### src/rtl/seg_display_scanner.sv
// Scans a snapshotted 4*NUM_DIGITS-bit value across a multiplexed common-anode
// seven-segment display, one digit per refresh slot, with guard-band blanking.
module seg_display_scanner #(
    parameter int NUM_DIGITS   = 8,
    parameter int REFRESH_DIV  = 100000,
    parameter int GUARD_CYCLES = 64,
    localparam int DIGIT_W     = (NUM_DIGITS > 1) ? $clog2(NUM_DIGITS) : 1,
    localparam int DIV_W       = $clog2(REFRESH_DIV)
) (
    input  logic                      clk_i,
    input  logic                      rst_i,
    input  logic [4*NUM_DIGITS-1:0]   value_i,
    input  logic                      load_i,
    input  logic                      blank_lz_i,
    input  logic [NUM_DIGITS-1:0]     dp_mask_i,
    output logic [3:0]                nibble_o,
    output logic [NUM_DIGITS-1:0]     an_o,
    output logic                      dp_o,
    output logic [DIGIT_W-1:0]        digit_idx_o,
    output logic                      frame_done_o
);

    logic [4*NUM_DIGITS-1:0] snap_q, snap_d;
    logic [DIV_W-1:0]        div_cnt_q, div_cnt_d;
    logic [DIGIT_W-1:0]      digit_idx_q, digit_idx_d;
    logic                    frame_done_q, frame_done_d;
    logic                    blank_q;

    logic                    last_cnt;
    logic                    last_digit;
    logic [NUM_DIGITS-1:0]   zero_from;
    logic                    hi_zero;
    logic                    guard;
    logic                    blanked;

    always_ff @(posedge clk_i) begin
        if (rst_i) begin
            snap_q       <= '0;
            div_cnt_q    <= '0;
            digit_idx_q  <= '0;
            frame_done_q <= 1'b0;
            blank_q      <= 1'b0;
        end else begin
            snap_q       <= snap_d;
            div_cnt_q    <= div_cnt_d;
            digit_idx_q  <= digit_idx_d;
            frame_done_q <= frame_done_d;
            blank_q      <= blank_lz_i;
        end
    end

    always_comb begin
        snap_d       = load_i ? value_i : snap_q;
        last_cnt     = (div_cnt_q == DIV_W'(REFRESH_DIV - 1));
        last_digit   = (digit_idx_q == DIGIT_W'(NUM_DIGITS - 1));
        div_cnt_d    = last_cnt ? '0 : div_cnt_q + DIV_W'(1);
        digit_idx_d  = digit_idx_q;
        if (last_cnt) begin
            digit_idx_d = last_digit ? '0 : digit_idx_q + DIGIT_W'(1);
        end
        frame_done_d = last_cnt && last_digit;
    end

    // zero_from[d] is set when every nibble from d up to the top digit is zero.
    always_comb begin
        zero_from = '0;
        hi_zero   = 1'b1;
        for (int d = NUM_DIGITS - 1; d >= 0; d--) begin
            hi_zero      = hi_zero & (snap_q[4*d +: 4] == 4'h0);
            zero_from[d] = hi_zero;
        end
    end

    always_comb begin
        guard    = (div_cnt_q < DIV_W'(GUARD_CYCLES));
        blanked  = blank_q && (digit_idx_q != '0) && zero_from[digit_idx_q];
        nibble_o = snap_q[4*digit_idx_q +: 4];
        an_o     = '1;
        dp_o     = 1'b1;
        if (!guard && !blanked) begin
            an_o[digit_idx_q] = 1'b0;
            dp_o              = ~dp_mask_i[digit_idx_q];
        end
    end

    assign digit_idx_o  = digit_idx_q;
    assign frame_done_o = frame_done_q;

endmodule

### config.mk
export PLATFORM = ihp-sg13g2
export DESIGN_NAME = seg_display_scanner
export DESIGN_NICKNAME = d
export VERILOG_FILES = /design/src/rtl/seg_display_scanner.sv
export SDC_FILE = /design/constraint.sdc
export NUM_CORES = 1
export LEC_CHECK = 0
export ABC_CLOCK_PERIOD_IN_PS = 1670
export BUFFER_PORTS_ARGS = -buffer_cell sg13g2_buf_2
export CORE_UTILIZATION = 46
export CTS_CLUSTER_SIZE = 6
export DETAILED_ROUTE_END_ITERATION = 16
export PLACE_DENSITY = 0.7
export SLEW_MARGIN = 20
export SYNTH_ARGS = -nofsm -noshare
export SYNTH_HDL_FRONTEND = slang
export SYNTH_SLANG_ARGS = --single-unit
### constraint.sdc
create_clock -name clk_i -period 1.67 [get_ports clk_i]
set_clock_uncertainty 0.05 [all_clocks]
set_input_delay 0.167 -clock clk_i [delete_from_list [all_inputs] [get_ports clk_i]]
set_output_delay 0.167 -clock clk_i [all_outputs]
set_load 0.1 [all_outputs]
# --- Word-level counts from Yosys, hierarchy flattened ---
# Index checks and enable logic that the tools add are counted.
totals:
  regBits: 54
  latchBits: 0
  mem_bits_rw: 0
  mem_bits_ro: 0
  input_bits: 44
  out_inout_bits: 17
  wordCells: 48
  memories: 0
classes:
  addsub: 2
  mul: 0
  div: 0
  magnitude_cmp: 3
  n_eq_ne: 2
  shifts: 1
  n_mux: 9
  bitwise_logic: 9
  reduce_logical: 17
ops:
  columns: ["cell", "n"]
  rows:
  - ["$logic_not 4->1", 8]
  - ["$shiftx 32x6->4", 1]
  - ["$add 17x1->17 const B", 1]
  - ["$eq 17x17->1 const B", 1]
  - ["$lt 17x7->1 const B", 1]
  - ["$mux 8", 1]
  - ["$not 8->8", 1]
  - ["$and 1x1->1", 7]
  - ["$bmux 1 s3", 2]
  - ["$logic_and 1x1->1", 5]
  - ["$lt 3x4->1 const B", 1]
  - ["$mux 1", 4]
  - ["$add 3x1->3 const B", 1]
  - ["$demux 1 s3", 1]
  - ["$eq 3x3->1 const B", 1]
  - ["$ge 3x1->1 const B", 1]
  - ["$mux 3", 1]
  - ["$reduce_bool 3->1", 1]
  - ["$logic_not 1->1", 2]
  - ["$reduce_or 2->1", 1]
  - ["$not 1->1", 1]

# --- Depth between registers and ports, before layout ---
depth:
  word_depth: 14
  ltp_mapped: 8

# --- Worst setup path after synthesis ---
# No wires, ideal clock.
synth_timing:
  kind: "flip-flop to output port"
  start: "reg digit_idx_q[1] (netlist: digit_idx_o[1])"
  end: "out an_o[3]"
  t_arrival_ps: 1861
  t_required_ps: 1453
  slack_ps: -408
  stages_incl_launch_ff: 4
  n_path_buf: 2
  path_cell_list: "dfrbpq_1 -> buf_1 -> buf_1 -> nand4_1"
synth_between:
  elab_chain_cells: 6
  word_cells_on_any_way: 14
  cone_classes: "order compare: 2; mux: 5; bitwise: 1; reduce/logical: 6"
synth_lines:
  columns: ["element", "line_no", "text"]
  rows:
  - ["from (decl)", "25", "logic [DIGIT_W-1:0] digit_idx_q, digit_idx_d;"]
  - ["from (signal assigned)", "46", "digit_idx_q <= digit_idx_d;"]
  - ["$lt 3x4->1 (implied by the code) (tied with other cells)", "81", "an_o[digit_idx_q] = 1'b0;"]
  - ["$logic_and 1x1->1 (implied by the code) (tied with other cells)", "81", null]
  - ["$mux 1 (implied by the code) / $logic_and 1x1->1 (equally long branches)", "81, 76", null]
  - ["$demux 1 s3 / $logic_not 1->1 (equally long branches)", "81, 80", null]
  - ["$not 8->8 (no line) / $logic_and 1x1->1 (equally long branches)", null, null]
  - ["$mux 8 *", "80", "if (!guard && !blanked) begin"]
  - ["to (decl)", "17", "output logic [NUM_DIGITS-1:0] an_o,"]
# Every way passes the cells marked *; elsewhere a longest branch is shown, timed or not. The select of a mux whose other input is x is not followed.

# --- Worst setup path in the final report ---
layout_timing:
  start: "reg div_cnt_q[7]"
  end: "out an_o[3]"
layout_between:
  elab_chain_cells: 4
layout_lines:
  columns: ["element", "line_no", "text"]
  rows:
  - ["from (decl)", "24", "logic [DIV_W-1:0] div_cnt_q, div_cnt_d;"]
  - ["from (signal assigned)", "45", "div_cnt_q <= div_cnt_d;"]
  - ["$lt 17x7->1", "75", "guard = (div_cnt_q < DIV_W'(GUARD_CYCLES));"]
  - ["$logic_not 1->1", "80", null]
  - ["$logic_and 1x1->1", "80", null]
  - ["$mux 8", "80", null]
# No other way between the ends.

==> metrics.md <==
| Metric | Value |
|---|---|
| Non-Filler Cell Area, Final | 0.00671 mm² |
| Number of hold buffers added after CTS | 0 |
| Number of clock sinks seen by CTS | between 50 and 60 |
| Vias per inst | between 5 and 6 |
| Final number of max-transition violations | 0 |
| Sum of Metal4 wire segment lengths after detailed routing | 108 µm |
| Category of the critical setup timing path | reg2out |
| Routing usage on Metal2 | between 10% and 20% |
| Number of standard cells after synthesis | roughly 300 |
| Placement Cell Area | 0.00648 mm² |
| Overall die area | 0.0202 mm² |
| Metal3 wire length | 4130 µm |
| Startpoint types | register |
| Lkg Pwr | 320 nW |
| Final wirelength | 9840 µm |
| Power density of the placed cells | 373 mW/mm² |
| Area overhead of the layout relative to synthesis | 26.7% |
| Crit path capture type | output port |
| Maximum level of the CTS H-tree | 3 |
| Clk Latency, worst-skew pair | 0.24 ns |
| Post-DP HPWL | roughly 8000 µm |
| CTS max path bufs | 2 |
| Total of max-cap violations | 0 |
| Maximum fanout along the worst path | 5 |
| Share of post-route cells with drive strength above 1 | 23.1% |
| Count of port buffers added during placement | 60 |
| Post-detailed-route DRC marker count | 0 |
| # setup viols final | 0 |
| IO Count | approximately 60 |
| Synth cell types | 29 |
| Overflow left after global routing | 0 |
| Global-route Metal4 utilization | 0% |
| Vias | between 2000 and 2500 |
| Min-delay worst type | in2reg |
| Row Count | 28 |
| Starting Density | a little under half |
| Vertical die dimension | 142 µm |
| Result of the run | completed |
| Number of DRC violations after detailed-routing iteration 0 | 107 |
| Core box area | 0.0113 mm² |
| Warnings, synthesis | 1 |
| Die width | ~140 µm |
| Weighted congestion reported at the end of routability-driven placement | just over 0.5 |
| Tcrit/Tclk final | 92.4% |
| Tap cell instance count | 0 |
| Critical path required time | 1.45 ns |
| FMAX | 648 MHz |
| Unrepaired setup endpoints after global routing | yes |
| First-pass iteration count of the detailed router | 4 |
| Max-Slew Margin vs Limit | 90.4% |
| Max IR drop VDD | 4480 µV |
| Clock slew seen by the registers of the worst setup and hold paths | around 0.050 ns |
| Initial antenna violation count | 0 |
| Combined area of all synthesized cells | 0.00529 mm² |
| Residual antenna-violating net count after detailed routing | 0 |
| Fraction of the core area covered by cells at the end of the flow | slightly below 60% |
| Vias in the first global route | 2438 |
| Seq cells post-synth | between 50 and 60 |
| Most used routing layer | Metal2 |
| CTS tree | built |
| Transition at the pin with the smallest max-transition slack | 0.240 ns |
| Metal3 usage | 10.1% |
| Metal2 layer wirelength in the final routing | 5590 µm |
| Num CTS Buffers | 9 |
| Post-layout min period | 1.54 ns |
| Average wire length per cell after detail routing | between 20 and 25 µm |
| Worst Path Arrival | 1.33 ns |
| Pin count of the biggest net entering global routing | 9 |
| GRT Resource Usage Total | 6.91% |
| Buffer cell driving the clock tree root | sg13g2_buf_4 |
| Number of antenna diodes | 0 |
| Pins over their fanout limit | 0 |
| Wire length of the first global-routing pass | around 15000 µm |
| # nets final | 468 |
| Proportion of synthesized chip area in sequential cells | 50.0% |
| Number of hold violations in the final report | 0 |
| Avg Cell Area, Syn | 17.9 µm² |
-- worst paths after layout --
path	cells past startpoint	from	slack, ns	endpoint
worst max-delay path	6	div_cnt_q[7]$_SDFF_PP0_	0.13	an_o[3]
worst min-delay path	2	blank_lz_i	0.04	blank_q$_SDFF_PP0_
worst max register to register	6	div_cnt_q[0]$_SDFF_PP0_	0.25	div_cnt_q[10]$_SDFF_PP0_
worst min register to register	1	div_cnt_q[0]$_SDFF_PP0_	0.27	div_cnt_q[0]$_SDFF_PP0_
-- worst max-delay path, cell delays in order, from the launching register on --
cell and delay (ns):
sg13g2_dfrbpq_1 0.25, sg13g2_nor4_1 0.08, sg13g2_nand4_1 0.06, sg13g2_buf_2 0.10, sg13g2_nor2b_1 0.18, sg13g2_nand4_1 0.26
sg13g2_buf_16 0.16
-- synth_stat cells --
master | instances | area [µm²]
sg13g2_nand3_1 | 8 | 72.6
sg13g2_nor2b_1 | 5 | 45.4
sg13g2_o21ai_1 | 2 | 18.1
sg13g2_tiehi | 1 | 7.26
sg13g2_nand2b_1 | 33 | 299
sg13g2_and3_1 | 3 | 38.1
sg13g2_nor2_2 | 10 | 109
sg13g2_xnor2_1 | 9 | 131
sg13g2_nor3_1 | 2 | 18.1
sg13g2_and4_1 | 4 | 58.1
sg13g2_and2_1 | 2 | 18.1
sg13g2_mux4_1 | 10 | 381
sg13g2_nor2_1 | 15 | 109
sg13g2_nor4_2 | 1 | 21.8
sg13g2_a21oi_1 | 34 | 308
sg13g2_nand2_2 | 1 | 10.9
sg13g2_nand4_1 | 5 | 54.4
sg13g2_buf_2 | 1 | 9.07
sg13g2_buf_1 | 17 | 123
sg13g2_buf_8 | 2 | 47.2
sg13g2_mux2_1 | 7 | 127
sg13g2_nand2_1 | 47 | 341
sg13g2_a221oi_1 | 1 | 14.5
sg13g2_nor4_1 | 9 | 98.0
sg13g2_dfrbpq_1 | 54 | 2650
sg13g2_or2_1 | 1 | 9.07
sg13g2_inv_1 | 3 | 16.3
sg13g2_buf_16 | 1 | 45.4
sg13g2_xor2_1 | 8 | 116
-- registers in the layout (all words and copies together) (netlist names) --
signal,flops
blank_q,1
snap_q,32
digit_idx_o,3
frame_done_o,1
div_cnt_q,17
-- power by group --
part	internal [mW]	total (mW)	switching (mW)
sequential	1.80	1.82	0.0267
clock	0.229	0.501	0.272
combinational	0.0853	0.179	0.0938
-- placed cells by master (no fill, tap or decap), drive strengths merged --
cell type	instances
buf	98
tiehi	54
dfrbpq	54
nand2	48
a21oi	34
nand2b	33
nor2	25
mux4	10
nor4	10
xnor2	9
nand3	8
xor2	8
mux2	7
inv	5
nand4	5
nor2b	5
and4	4
and3	3
and2	2
o21ai	2
nor3	2
a221oi	1
or2	1
-- layer usage --
metal   vias to the layer above  share of wire (%)
Metal1                     1272                  -
Metal2                     1025                 57
Metal3                       34                 42
Metal4                        3                1.1
Metal5                        -               0.15
-- stage by stage --
stage | setup WS [ns] | hold slack, ns | cells | power [mW] | setup TNS, ns
global route | -0.0167 | 0.0147 | 428 | 2.60 | -0.0183
global placement | 0.273 | 0.249 | 411 | 2.02 | 0
finish | 0.126 | 0.0371 | 428 | 2.50 | 0
detailed placement | 0.264 | 0.257 | 411 | 2.02 | 0
floorplan | -0.210 | 0.207 | 349 | 1.96 | -0.253
CTS | 0.00484 | 0.0288 | 426 | 2.52 | 0
-- layout make-up --
cell class,count,area (µm²)
repair buffers,85,1050
inverters,3,16.3
clock inverters,2,10.9
multi-input cells,217,2420
clock buffers,13,160
flip-flops and latches,54,2660
tie cells,54,392
fillers,608,4570
-- timing repair --
item / in CTS / in global routing
gates resized for setup: 1 / 10
pin swaps: 0 / 8
endpoints found under the setup margin: 4 / 12
gates cloned: 0 / 0
setup buffers: 0 / 2
-- cells by family after synthesis --
kind of cell    after synthesis  share of synthesized area, %
flops                        54                          50.0
xor+xnor                     17                          4.66
buf+inv                      24                          4.56
compound gates               37                          6.44
other cells                   1                         0.137
mux                          17                          9.60
simple gates                146                          24.6
(Power assumes the default switching activity.)
